===== src/rtl/fpu_pkg.sv =====
// Shared FP32 definitions for the multiplier front end:
// rounding modes, constants, FSM states and operand classes.
package fpu_pkg;

    localparam logic [2:0] RNE = 3'd0;
    localparam logic [2:0] RTZ = 3'd1;
    localparam logic [2:0] RDN = 3'd2;
    localparam logic [2:0] RUP = 3'd3;
    localparam logic [2:0] RMM = 3'd4;

    localparam int          FP32_BIAS  = 127;
    localparam logic [31:0] CANON_NAN  = 32'h7FC00000;
    localparam logic [30:0] MAX_FINITE = 31'h7F7FFFFF;
    localparam logic [30:0] INF_MAG    = 31'h7F800000;

    typedef enum logic [1:0] {
        IDLE,
        MUL,
        NORM,
        DONE
    } state_e;

    typedef struct packed {
        logic zero;
        logic inf;
        logic nan;
        logic snan;
    } fp_cls_t;

    // Subnormals collapse to zero; quiet bit is frac[22].
    function automatic fp_cls_t classify(input logic [31:0] x);
        fp_cls_t c;
        logic    e_max;
        logic    f_nz;
        e_max  = (x[30:23] == 8'hFF);
        f_nz   = (x[22:0] != 23'd0);
        c.zero = (x[30:23] == 8'h00);
        c.inf  = e_max && !f_nz;
        c.nan  = e_max && f_nz;
        c.snan = e_max && f_nz && !x[22];
        return c;
    endfunction

    // Overflow result: inf or max finite depending on direction.
    function automatic logic [31:0] ovf_value(
        input logic       s,
        input logic [2:0] r
    );
        logic [30:0] mag;
        case (r)
            RTZ:     mag = MAX_FINITE;
            RDN:     mag = s ? INF_MAG : MAX_FINITE;
            RUP:     mag = s ? MAX_FINITE : INF_MAG;
            default: mag = INF_MAG;
        endcase
        return {s, mag};
    endfunction

endpackage


===== src/rtl/fpu_mul_special.sv =====
// Combinational operand classifier for the FP32 multiplier.
// Produces per-operand classes and the bypass result.
module fpu_mul_special
    import fpu_pkg::*;
(
    input  logic [31:0] a_i,
    input  logic [31:0] b_i,
    output fp_cls_t     cls_a_o,
    output fp_cls_t     cls_b_o,
    output logic [31:0] special_value_o,
    output logic        invalid_o
);

    logic s;

    assign cls_a_o = classify(a_i);
    assign cls_b_o = classify(b_i);
    assign s       = a_i[31] ^ b_i[31];

    // Prioritised special-result selection.
    always_comb begin
        special_value_o = '0;
        invalid_o       = 1'b0;
        if (cls_a_o.snan || cls_b_o.snan ||
            (cls_a_o.inf && cls_b_o.zero) ||
            (cls_a_o.zero && cls_b_o.inf)) begin
            special_value_o = CANON_NAN;
            invalid_o       = 1'b1;
        end else if (cls_a_o.nan || cls_b_o.nan) begin
            special_value_o = CANON_NAN;
        end else if (cls_a_o.inf || cls_b_o.inf) begin
            special_value_o = {s, INF_MAG};
        end else if (cls_a_o.zero || cls_b_o.zero) begin
            special_value_o = {s, 31'd0};
        end
    end

endmodule


===== src/rtl/fpu_mul_core.sv =====
// Iterative shift-add FP32 multiplier feeding fpu_rounder.
// Special operands and exponent range faults bypass the rounder.
module fpu_mul_core
    import fpu_pkg::*;
#(
    parameter int BIAS = FP32_BIAS,
    parameter int ITER = 24
) (
    input  logic        clk,
    input  logic        rst_n,
    input  logic        flush,
    input  logic        in_valid,
    output logic        in_ready,
    input  logic [31:0] a,
    input  logic [31:0] b,
    input  logic [2:0]  rm,
    output logic        out_valid,
    input  logic        out_ready,
    output logic [47:0] out_mantissa,
    output logic [8:0]  out_exponent,
    output logic        out_sign,
    output logic        out_guard,
    output logic        out_round,
    output logic        out_sticky,
    output logic [2:0]  out_rm,
    output logic        out_special,
    output logic [31:0] out_special_value,
    output logic        out_invalid,
    output logic        out_overflow,
    output logic        out_underflow
);

    state_e             state_q, state_d;
    logic [31:0]        a_q, a_d, b_q, b_d;
    logic [2:0]         rm_q, rm_d;
    logic [23:0]        mcand_q, mcand_d;
    logic [23:0]        mplier_q, mplier_d;
    logic [47:0]        acc_q, acc_d;
    logic [4:0]         cnt_q, cnt_d;
    logic signed [9:0]  exp_q, exp_d;
    logic [47:0]        mant_q, mant_d;
    logic [8:0]         oexp_q, oexp_d;
    logic [2:0]         grs_q, grs_d;
    logic               spc_q, spc_d;
    logic [31:0]        sval_q, sval_d;
    logic               inv_q, inv_d;
    logic               ovf_q, ovf_d;
    logic               unf_q, unf_d;

    fp_cls_t            cls_a, cls_b;
    logic [31:0]        sp_value;
    logic               sp_inv;
    logic               is_spc;
    logic               sign;
    logic signed [9:0]  e_n;
    logic [47:0]        m_n;

    fpu_mul_special u_special (
        .a_i             (a_q),
        .b_i             (b_q),
        .cls_a_o         (cls_a),
        .cls_b_o         (cls_b),
        .special_value_o (sp_value),
        .invalid_o       (sp_inv)
    );

    assign is_spc = (|cls_a) || (|cls_b);
    assign sign   = a_q[31] ^ b_q[31];
    assign e_n    = acc_q[47] ? exp_q + 10'sd1 : exp_q;
    assign m_n    = acc_q[47] ? acc_q : {acc_q[46:0], 1'b0};

    // Next-state and datapath update for the four-state sequencer.
    always_comb begin
        state_d  = state_q;
        a_d      = a_q;
        b_d      = b_q;
        rm_d     = rm_q;
        mcand_d  = mcand_q;
        mplier_d = mplier_q;
        acc_d    = acc_q;
        cnt_d    = cnt_q;
        exp_d    = exp_q;
        mant_d   = mant_q;
        oexp_d   = oexp_q;
        grs_d    = grs_q;
        spc_d    = spc_q;
        sval_d   = sval_q;
        inv_d    = inv_q;
        ovf_d    = ovf_q;
        unf_d    = unf_q;
        unique case (state_q)
            IDLE: begin
                if (in_valid) begin
                    a_d      = a;
                    b_d      = b;
                    rm_d     = rm;
                    mcand_d  = {1'b1, a[22:0]};
                    mplier_d = {1'b1, b[22:0]};
                    acc_d    = '0;
                    cnt_d    = '0;
                    exp_d    = {2'b00, a[30:23]}
                             + {2'b00, b[30:23]}
                             - 10'(BIAS);
                    state_d  = MUL;
                end
            end
            MUL: begin
                if (is_spc) begin
                    mant_d  = '0;
                    oexp_d  = '0;
                    grs_d   = '0;
                    spc_d   = 1'b1;
                    sval_d  = sp_value;
                    inv_d   = sp_inv;
                    ovf_d   = 1'b0;
                    unf_d   = 1'b0;
                    state_d = DONE;
                end else begin
                    if (mplier_q[0]) begin
                        acc_d = acc_q
                              + ({24'd0, mcand_q} << cnt_q);
                    end
                    mplier_d = mplier_q >> 1;
                    cnt_d    = cnt_q + 5'd1;
                    if (cnt_q == 5'(ITER - 1)) begin
                        state_d = NORM;
                    end
                end
            end
            NORM: begin
                mant_d  = m_n;
                oexp_d  = e_n[8:0];
                grs_d   = {m_n[23], m_n[22], |m_n[21:0]};
                spc_d   = 1'b0;
                sval_d  = '0;
                inv_d   = 1'b0;
                ovf_d   = 1'b0;
                unf_d   = 1'b0;
                if (e_n >= 10'sd255) begin
                    spc_d  = 1'b1;
                    ovf_d  = 1'b1;
                    sval_d = ovf_value(sign, rm_q);
                end else if (e_n <= 10'sd0) begin
                    spc_d  = 1'b1;
                    unf_d  = 1'b1;
                    sval_d = {sign, 31'd0};
                end
                state_d = DONE;
            end
            DONE: begin
                if (out_ready) begin
                    state_d = IDLE;
                end
            end
            default: state_d = IDLE;
        endcase
        if (flush) begin
            state_d = IDLE;
        end
    end

    // State and datapath registers with synchronous reset.
    always_ff @(posedge clk) begin
        if (!rst_n) begin
            state_q  <= IDLE;
            a_q      <= '0;
            b_q      <= '0;
            rm_q     <= '0;
            mcand_q  <= '0;
            mplier_q <= '0;
            acc_q    <= '0;
            cnt_q    <= '0;
            exp_q    <= '0;
            mant_q   <= '0;
            oexp_q   <= '0;
            grs_q    <= '0;
            spc_q    <= 1'b0;
            sval_q   <= '0;
            inv_q    <= 1'b0;
            ovf_q    <= 1'b0;
            unf_q    <= 1'b0;
        end else begin
            state_q  <= state_d;
            a_q      <= a_d;
            b_q      <= b_d;
            rm_q     <= rm_d;
            mcand_q  <= mcand_d;
            mplier_q <= mplier_d;
            acc_q    <= acc_d;
            cnt_q    <= cnt_d;
            exp_q    <= exp_d;
            mant_q   <= mant_d;
            oexp_q   <= oexp_d;
            grs_q    <= grs_d;
            spc_q    <= spc_d;
            sval_q   <= sval_d;
            inv_q    <= inv_d;
            ovf_q    <= ovf_d;
            unf_q    <= unf_d;
        end
    end

    assign in_ready          = (state_q == IDLE);
    assign out_valid         = (state_q == DONE);
    assign out_mantissa      = mant_q;
    assign out_exponent      = oexp_q;
    assign out_sign          = sign;
    assign out_guard         = grs_q[2];
    assign out_round         = grs_q[1];
    assign out_sticky        = grs_q[0];
    assign out_rm            = rm_q;
    assign out_special       = spc_q;
    assign out_special_value = sval_q;
    assign out_invalid       = inv_q;
    assign out_overflow      = ovf_q;
    assign out_underflow     = unf_q;

endmodule

===== config.mk =====
export PLATFORM = asap7
export DESIGN_NAME = fpu_mul_core
export DESIGN_NICKNAME = d
export VERILOG_FILES = /design/src/rtl/fpu_pkg.sv /design/src/rtl/fpu_mul_special.sv /design/src/rtl/fpu_mul_core.sv
export SDC_FILE = /design/constraint.sdc
export NUM_CORES = 1
export LEC_CHECK = 0
export BUFFER_PORTS_ARGS = -buffer_cell BUFx4_ASAP7_75t_R
export CORE_ASPECT_RATIO = 1.25
export CORE_MARGIN = 2
export CORE_UTILIZATION = 40
export CORNER = BC
export DETAILED_ROUTE_END_ITERATION = 10
export PLACE_DENSITY = 0.64
export SETUP_SLACK_MARGIN = 5.0
export SLEW_MARGIN = 30
export SYNTH_ARGS = -nofsm -noshare
export SYNTH_HDL_FRONTEND = slang
export SYNTH_SLANG_ARGS = --single-unit

===== constraint.sdc =====
# times in ps, capacitances in fF
create_clock -name clk -period 879 [get_ports clk]
set_input_delay 43.95 -clock clk [delete_from_list [all_inputs] [get_ports clk]]
set_output_delay 43.95 -clock clk [all_outputs]
set_load 1 [all_outputs]

==> reports/metrics.yaml, run 1 <==
antenna_left: 0
totalWireLength_um: 6704
cp.required_ps: 937
outcome: "finished clean"
grt_setup_unrepaired: "false"
power.share.clock_pct: 33.0
clk_pin_slew_ps: 14
p_seq_share_pct: 43.7
rows: 104
clock-sinks: 224
end_kind: "flip-flop"
yosysWarnings: 1
die_h_um: 32.31
wire_per_inst_um: 2.691
routabilityCongestion: 0.6312
worstSetupPathType: "flip-flop to flip-flop"
clock.fmax_mhz: 1800
p_sw_mw: 0.2844
drive_above_1_share_pct: 42.36
area_delta_synth_final_pct: 8.589
grt_overflow: 0
via_per_inst: 8.171
synthCells: 2201
ys_top_cells_by_area: "DFFHQNx1, OA211x2, NAND2x1"
syn_avg_cell_area_um2: 0.1165
synth_top_area_share_pct: 25.47
wl_m3_um: 3431
crit_arrival_ps: 614
numCtsBuffers: 14
via_count: 20360
min_period_over_period_pct: 63.22
yosysUniqueCellTypes: 49
hp-class: "primary input to flip-flop"
dieArea_um2: 861.0
cts_tree: "built"
topRoutingLayerUsed: "M5"
relSlewSlack_pct: 39.10
layout_common_cells: "DFFHQNx1, INVx1, OA211x2, NAND2x1, BUFx4"
tightest_slew_ps: 194.9
syn-num-nets: 2279
p_leak_nw: 198.6
drc: 0
yosys.area.top_type: "DFFHQNx1"
dr.pass1.iters: 4
cts.path.max_buffers: 3
dpl.hpwl_um: 5177
h-tree-depth: 1
grt_pass1_wl_um: 10010
cts_hold_buf: 49
synthFlopType: "DFFHQNx1"
fin_skew_ps: 8.482
cp_slowest_cell: "INVx1"
fin_util_pct: 43.94
nets: 2353
ir_drop_mv: 1.558
seq_area_frac_synth_pct: 25.47
setup_viol: 0
critPathBufInv: 2
hold_violations: 0
p_int_mw: 0.6996
syn-cell-area_um2: 256.5
grt_max_degree: 107
wl_m4_um: 533
die_w_um: 26.65
fp.coreArea_um2: 633.8
port-buffer-count: 173
io_pins: 174
grt_usage_pct: 8.951
final_common_cell: "DFFHQNx1"
p_comb_share_pct: 23.4
cts_resized: 0
critPathTopFamily: "compound AO/OA/AOI/OAI gates"
cap_violations: 0
start_util_pct: 40.47
drt_iter0_markers: 582
swShare_pct: 28.90
maxSlewViolCount: 0
clock_tree.root_cell: "BUFx8"
async_reset_ff_share_pct: 0
cp_cell_sequence: "BUFx3 -> INVx1 -> AND2x2 -> AO22x1 -> OA21x2 -> OA211x2 -> OA211x2 -> AO21x1 -> AO221x1 -> AO221x1 -> AO211x2 -> AO21x1 -> AOI21x1 -> OA21x2 -> AND5x1 -> OR4x1"
grt_pass1_vias: 18170
finalSetupTns_ps: 0
cts_setup_buffers: 0
n_antenna_cell: 0
m2_length_um: 2540
worstPathMaxFanout: 57
critical_path.startpoint_type: "flip-flop"
synth_seq_cells: 224
clk_latency_ps: 70
max_stage_delay_ps: 100
p_per_area_nw_per_um2: 3534
period_minus_slack_ps: 555.7
nFillCells: 3194
-- power by group through the flow --
| stage | logic (mW) | registers (mW) | clock network, mW |
|---|---|---|---|
| after floorplan | 0.188 | 0.438 | 0 |
| after global placement | 0.221 | 0.442 | 0 |
| after detailed placement | 0.222 | 0.442 | 0 |
| after CTS | 0.227 | 0.430 | 0.328 |
| after global routing | 0.239 | 0.430 | 0.339 |
| final | 0.230 | 0.430 | 0.325 |
-- area by class of cell --
| cell class | instances | area [um^2] | area share [%] |
|---|---|---|---|
| clock buffers | 20 | 5.263 | 1.890 |
| clock inverters | 4 | 0.7144 | 0.2565 |
| multi-input cells | 1580 | 167.9 | 60.29 |
| repair buffers | 241 | 23.82 | 8.554 |
| well taps | 208 | 6.065 | 2.178 |
| inverters | 214 | 9.375 | 3.366 |
| flip-flops and latches | 224 | 65.35 | 23.46 |
-- cell families (layout without fill, tap and decap cells) --
group | count (synthesis) | in the layout | synth area share, %
buf+inv | 397 | 479 | 9.107
flops | 224 | 224 | 25.47
compound gates | 662 | 662 | 29.77
xor+xnor | 84 | 84 | 5.258
simple gates | 802 | 802 | 28.59
fa+ha+maj | 32 | 32 | 1.808
-- routing by layer --
layer	vias up	global-route usage [%]
M7	-	0
M6	0	0
M5	0	1.810
M4	170	1.748
M3	1198	19.63
M2	11110	19.82
M1	7877	-
-- cell usage after synthesis (2+ instances only) --
| cell | n |
|---|---|
| OA21x2 | 126 |
| NOR3x1 | 13 |
| BUFx3 | 4 |
| AO211x2 | 9 |
| AOI221x1 | 4 |
| OA22x2 | 2 |
| AND3x1 | 105 |
| OA33x2 | 3 |
| OA31x2 | 3 |
| NAND3x1 | 8 |
| AO221x1 | 26 |
| AO33x2 | 7 |
| BUFx2 | 171 |
| OA211x2 | 205 |
| AO21x1 | 137 |
| AO22x1 | 26 |
| XOR2x2 | 31 |
| NAND2x1 | 182 |
| BUFx4f | 4 |
| FAx1 | 6 |
| OR4x1 | 18 |
| BUFx6f | 3 |
| OR5x1 | 5 |
| AND5x1 | 22 |
| AND4x1 | 35 |
| OAI22x1 | 7 |
| AOI211x1 | 3 |
| OAI21x1 | 27 |
| AOI22x1 | 11 |
| XNOR2x2 | 52 |
| AND2x2 | 158 |
| OR3x1 | 110 |
| AO32x1 | 23 |
| OR2x2 | 61 |
| INVx1 | 213 |
| AO31x2 | 8 |
| NOR2x1 | 83 |
| AOI21x1 | 31 |
| DFFHQNx1 | 224 |
| MAJx2 | 26 |
-- path summary, 6_finish.rpt --
check	start	endpoint	slack [ps]	cells past startpoint
worst max-delay path	cnt_q[2]	acc_q[45]	323	16
worst min-delay path	b[11]	b_q[11]	3	2
worst max register to register	cnt_q[2]	acc_q[45]	323	16
worst min register to register	out_mantissa[5]	out_mantissa[5]	45	2
-- sequential cells by signal (all words and copies together), names as in the netlist --
name and count:
out_invalid 1, exp_q 10, cnt_q 5, a_q 32, out_special 1, out_overflow 1
mplier_q 24, out_underflow 1, grs_q 1, out_exponent 9, state_q 2, out_mantissa 48
mcand_q 1, acc_q 48, b_q 32, out_special_value 5, out_rm 3
-- worst reg2reg max path, stage by stage, from the launching register on --
cell	delay, ps
DFFHQNx1	36
BUFx3	50
INVx1	105
AND2x2	56
AO22x1	27
OA21x2	22
OA211x2	26
OA211x2	29
AO21x1	18
AO221x1	28
AO221x1	28
AO211x2	21
AO21x1	22
AOI21x1	15
OA21x2	22
AND5x1	30
OR4x1	14
-- through the flow --
step	area [um^2]	std cells	power, mW	setup slack, ps	hold WS [ps]
floorplan	256.5	2201	0.6260	465.5	43.55
global placement	267.6	2413	0.6628	334.0	44.91
detailed placement	268.0	2414	0.6637	330.6	44.70
CTS	277.5	2487	0.9850	335.3	0.6654
global route	278.5	2491	1.008	311.3	0.9347
finish	278.5	2491	0.9842	323.3	3.461
Note: power is estimated with default switching activity, not from simulation.
==> inputs of run 2 (changes only) <==
--- a/config.mk
+++ b/config.mk
@@ -11,7 +11,7 @@
 export CORE_UTILIZATION = 40
 export CORNER = BC
 export DETAILED_ROUTE_END_ITERATION = 10
-export PLACE_DENSITY = 0.64
+export PLACE_DENSITY = 0.66
 export SETUP_SLACK_MARGIN = 5.0
 export SLEW_MARGIN = 30
 export SYNTH_ARGS = -nofsm -noshare
==> constraint.sdc (replaced) <==
# times in ps, capacitances in fF
create_clock -name clk -period 451 [get_ports clk]
set_input_delay 22.55 -clock clk [delete_from_list [all_inputs] [get_ports clk]]
set_output_delay 22.55 -clock clk [all_outputs]
set_load 1 [all_outputs]
==> reports/metrics.yaml, run 2 (same netlist as run 1, synthesis figures left out) <==
placed_area_um2: 273.0  # +1.9%
wl_m3_um: 3606  # +5.1%
die_h_um: 32.31  # unchanged
crit_path_frequent_cell: "OA211x2"
wl_m4_um: 585  # +9.8%
topRoutingLayerUsed: "M6"
wire_per_inst_um: 2.639  # -1.9%
tightest_slew_ps: 202.7  # +7.791 ps
cp.required_ps: 503  # -434 ps
crit_arrival_ps: 499  # -115 ps
stdcell_count: 2639  # +5.9%
setup_viol: 0  # unchanged
max_stage_delay_ps: 55  # -45 ps
end_kind: "flip-flop"
drc: 0  # unchanged
cp_cell_sequence: "BUFx12f -> AND2x2 -> OA211x2 -> AO221x1 -> OR3x1 -> AO31x2 -> XNOR2x2 -> OA211x2 -> OA211x2 -> OR3x1 -> AO221x1 -> AO21x2 -> AO21x1 -> XOR2x2 -> OA21x2 -> OAI21x1"
cts.path.max_buffers: 3  # unchanged
worstPathMaxFanout: 29  # -49%
clock-sinks: 224  # unchanged
maxSlewViolCount: 0  # unchanged
totalWireLength_um: 6965  # +3.9%
critPathLaunch: "cnt_q[0]"
critPathTopFamily: "compound AO/OA/AOI/OAI gates"
grt_pass1_vias: 18920  # +4.1%
whs_ps: 2.744  # -0.7171 ps
finalSetupTns_ps: 0  # unchanged
clk_pin_slew_ps: 20  # +6 ps
clock.fmax_mhz: 2236  # +24%
grt_usage_pct: 9.255  # +0.30 points
die_w_um: 26.65  # unchanged
layout_common_cells: "DFFHQNx1, INVx1, OA211x2, NAND2x1, BUFx4"
area_delta_synth_final_pct: 13.54
routabilityCongestion: 0.6269  # -0.68%
io_pins: 174  # unchanged
port-buffer-count: 173  # unchanged
period_minus_slack_ps: 447.2  # -108.5 ps
drive_above_1_share_pct: 46.24  # +3.9 points
rows: 104  # unchanged
critPathBufInv: 1  # -1
outcome: "finished clean"
antenna_left: 0  # unchanged
hold_violations: 0  # unchanged
nets: 2501  # +6.3%
nFillCells: 3154  # -1.3%
cts_tree: "built"
fp.coreArea_um2: 633.8  # unchanged
dpl.hpwl_um: 5393  # +4.2%
start_util_pct: 40.47  # unchanged
cp_slowest_cell: "DFFHQNx2"
worstSetupPathType: "flip-flop to flip-flop"
min_period_over_period_pct: 99.15  # +36 points
m2_length_um: 2571  # +1.2%
hp-class: "primary input to flip-flop"
n_antenna_cell: 0  # unchanged
dieArea_um2: 861.0  # unchanged
fin_skew_ps: 8.320  # -0.1627 ps
grt_pass1_wl_um: 10380  # +3.7%
place_inst: 2461  # +1.9%
stdcell_area_um2: 291.2  # +4.6%
via_per_inst: 8.081  # -1.1%
grt_setup_unrepaired: "true"
relSlewSlack_pct: 36.66  # -2.4 points
grt_max_degree: 116  # +8.4%
finalPower_mw: 1.931  # +96%
via_count: 21330  # +4.8%
rr_startpoint: "cnt_q[0]"
grt_overflow: 0  # unchanged
numCtsBuffers: 14  # unchanged
ir_drop_mv: 3.943  # +150%
critical_path.startpoint_type: "flip-flop"
drt_iter0_markers: 704  # +21%
p_per_area_nw_per_um2: 6632  # +88%
final_common_cell: "DFFHQNx1"
p_leak_nw: 212.6  # +7.0%
h-tree-depth: 1  # unchanged
min_from: "b[17]"
clk_latency_ps: 68  # -2 ps
dr.pass1.iters: 4  # unchanged
cap_violations: 0  # unchanged
clock_tree.root_cell: "BUFx8"
[run 2: changes by cell type in the layout (fill, tap and decap cells not counted), sizes merged]
cell / change
BUF: +150
INV: -2
[run 2: final timing paths]
path / endpoint / slack, ps / cells after the start
worst max register to register: acc_q[42] / 4 / 16
worst min-delay path: b_q[17] / 3 / 4
worst max-delay path: acc_q[42] / 4 / 16
worst min register to register: out_mantissa[21] / 45 / 2
[run 2: metal layers]
metal  vias to the layer above  global-route usage [%]
M7                           -                       0
M6                           0                       0
M5                           6                   1.874
M4                         181                   1.852
M3                        1340                   20.39
M2                       11620                   20.33
M1                        8174                       -
[run 2: timing repair]
item	4_1_cts	5_1_grt
endpoints found under the hold margin	99	0
endpoints found under the setup margin	0	10
setup buffers	0	12
hold buffers	140	0
resized for setup	0	20
[run 2: tightest hold or removal path: cells and delay by family]
kind / cells / cell delay (ps)
buf+inv: 3 / 40
compound gates: 1 / 21
[run 2: power breakdown]
group | switching [mW] | internal, mW | leakage, nW | total (mW)
logic | 0.227 | 0.248 | 170 | 0.476
clock network | 0.284 | 0.335 | 5.52 | 0.619
registers | 0.0385 | 0.798 | 36.6 | 0.837
[run 2: layout make-up]
class	count	area [um^2]	share of cell area, %
Timing Repair Buffer	389	36.45	12.52
Tap cell	208	6.065	2.083
Sequential cell	224	65.36	22.45
Clock buffer	22	5.365	1.842
Multi-Input combinational cell	1580	168.1	57.72
Clock inverter	2	0.4957	0.1702
Inverter	214	9.390	3.224
[run 2: through the flow]
stage,utilization [%],setup slack [ps]
CTS,45.61,6.111
floorplan,-,37.47
global route,45.94,2.985
detailed placement,43.07,6.167
finish,45.94,3.835
global placement,43.02,8.222
==> inputs of run 3 (changes only) <==
--- a/config.mk
+++ b/config.mk
@@ -12,6 +12,7 @@
 export CORNER = BC
 export DETAILED_ROUTE_END_ITERATION = 10
 export PLACE_DENSITY = 0.66
+export RECOVER_POWER = 100
 export SETUP_SLACK_MARGIN = 5.0
 export SLEW_MARGIN = 30
 export SYNTH_ARGS = -nofsm -noshare
==> reports/metrics.yaml, run 3 (same netlist as run 1, synthesis figures left out) <==
hp-class: "primary input to flip-flop"
nets: 2501  # unchanged
swShare_pct: 28.39  # -0.061 points
via_per_inst: 8.087  # about the same
finalSetupTns_ps: 0  # unchanged
min_period_over_period_pct: 99.08  # about the same
finalPower_mw: 1.930  # about the same
io_pins: 174  # unchanged
grt_pass1_wl_um: 10380  # unchanged
reg2regPathDepth: 17  # +1
ir_drop_mv: 3.926  # -0.45%
dieArea_um2: 861.0  # unchanged
die_w_um: 26.65  # unchanged
cp_slowest_cell: "DFFHQNx2"
numCtsBuffers: 14  # unchanged
clk_pin_slew_ps: 21  # about the same
drt_iter0_markers: 632  # -10%
rr_startpoint: "cnt_q[1]"
p_per_area_nw_per_um2: 6643  # +0.16%
relSlewSlack_pct: 1.130  # -36 points
clock_tree.root_cell: "BUFx8"
fin_util_pct: 45.84  # -0.11 points
stdcell_area_um2: 290.5  # -0.23%
max_stage_delay_ps: 47  # -7 ps
setup_ws_ps: 4.159  # +0.3237 ps
p_leak_nw: 211.5  # -0.52%
end_kind: "flip-flop"
critPathTopFamily: "compound AO/OA/AOI/OAI gates"
r2r-end: "acc_q[42]"
cp.depth: 17  # +1
p_seq_share_pct: 43.4  # about the same
port-buffer-count: 173  # unchanged
min_from: "b[17]"
routabilityCongestion: 0.6269  # unchanged
tightest_slew_ps: 316.4  # +113.7 ps
crit_arrival_ps: 498  # about the same
worstSetupPathType: "flip-flop to flip-flop"
cap_violations: 0  # unchanged
totalWireLength_um: 6978  # +0.19%
fp.coreArea_um2: 633.8  # unchanged
start_util_pct: 40.47  # unchanged
via_count: 21340  # +0.075%
n_antenna_cell: 0  # unchanged
outcome: "finished clean"
p_int_mw: 1.382  # about the same
cp.required_ps: 502  # about the same
cp_cell_sequence: "BUFx6f -> BUFx12f -> NAND2x1 -> OA211x2 -> OR3x1 -> AO33x2 -> AO211x2 -> AND2x4 -> AND5x1 -> OA211x2 -> OR3x1 -> AO221x1 -> AO21x2 -> AO21x1 -> XOR2x2 -> OA21x2 -> OAI21x1"
die_h_um: 32.31  # unchanged
pre_cts_ws_ps: 6.167  # unchanged
placed_area_um2: 273.0  # unchanged
p_comb_share_pct: 24.7  # about the same
worstPathMaxFanout: 27  # -6.9%
critPathBufInv: 2  # +1
fin_skew_ps: 8.065  # -0.2543 ps
wire_per_inst_um: 2.644  # +0.19%
clock-sinks: 224  # unchanged
dpl.hpwl_um: 5393  # unchanged
min_to: "b_q[17]"
power.share.clock_pct: 32.0  # about the same
final_common_cell: "DFFHQNx1"
critical_path.startpoint_type: "flip-flop"
grt_overflow: 0  # unchanged
antenna_left: 0  # unchanged
r2r_setup_slack_ps: 4  # about the same
p_sw_mw: 0.5478  # -0.29%
h-tree-depth: 1  # unchanged
drc: 0  # unchanged
cts.path.max_buffers: 3  # unchanged
clk_latency_ps: 68  # about the same
cts_tree: "built"
drive_above_1_share_pct: 46.07  # -0.16 points
clock.fmax_mhz: 2238  # about the same
period_minus_slack_ps: 446.8  # -0.3237 ps
area_delta_synth_final_pct: 13.28
rows: 104  # unchanged
grt_pass1_vias: 18920  # unchanged
layout_common_cells: "DFFHQNx1, INVx1, OA211x2, NAND2x1, BUFx4"
hold_violations: 0  # unchanged
hold_depth: 4  # unchanged
grt_max_degree: 116  # unchanged
maxSlewViolCount: 0  # unchanged
dr.pass1.iters: 5  # +1
setup_viol: 0  # unchanged
nFillCells: 3173  # +0.60%
grt_usage_pct: 9.255  # unchanged
grt_setup_unrepaired: "true"
[run 3: worst max-delay path by stage]
stage / slack (ps) / start / end
2_1_floorplan: 37 / cnt_q[1] / acc_q[36]
3_3_place_gp: 8 / cnt_q[1] / acc_q[39]
3_5_place_dp: 6 / cnt_q[1] / acc_q[39]
4_1_cts: 6 / cnt_q[1] / acc_q[42]
5_1_grt: 2 / cnt_q[1] / acc_q[42]
6_report: 4 / cnt_q[1] / acc_q[42]
[run 3: layout make-up]
class / instances / area (um^2) / area share [%]
Multi-Input combinational cell: 1580 / 168.0 / 57.82
Tap cell: 208 / 6.065 / 2.088
Sequential cell: 224 / 65.35 / 22.49
Clock inverter: 2 / 0.4957 / 0.1706
Clock buffer: 22 / 5.365 / 1.847
Timing Repair Buffer: 389 / 35.88 / 12.35
Inverter: 214 / 9.390 / 3.232
[run 3: timing repair]
item                                   4_1_cts  5_1_grt
hold buffers                               140        0
setup buffers                                0       12
resized for setup                            0       20
endpoints found under the hold margin       99        0
setup endpoints to repair                    0       10
[run 3: per-stage QoR]
step	hold slack, ps	instances
after detailed placement	42.71	2461
after global placement	41.66	2460
final	2.711	2639
after global routing	0.2630	2639
after floorplan	23.43	2201
after CTS	0.5122	2625
[run 3: per-layer routing]
| metal | wire length [um] | up-vias | track usage, % |
|---|---|---|---|
| M7 | 0 | - | 0 |
| M6 | 3 | 0 | 0 |
| M5 | 193 | 6 | 1.874 |
| M4 | 586 | 167 | 1.852 |
| M3 | 3620 | 1364 | 20.39 |
| M2 | 2574 | 11630 | 20.33 |
| M1 | - | 8174 | - |
[run 3: power groups by stage]
stage	combinational, mW	clock [mW]	sequential (mW)
4_1_cts	0.469	0.624	0.838
6_report	0.476	0.617	0.837
3_3_place_gp	0.439	0	0.860
3_5_place_dp	0.441	0	0.861
5_1_grt	0.493	0.645	0.838
2_1_floorplan	0.366	0	0.854
[run 3: worst reg2reg max path, delay by kind of cell (launching register included)]
family	cells	stage delay, ps
AO/OA/AOI/OAI	9	216
buffers and inverters	2	38
XOR/XNOR	1	21
AND/OR/NAND/NOR	5	110
flip-flops	1	47
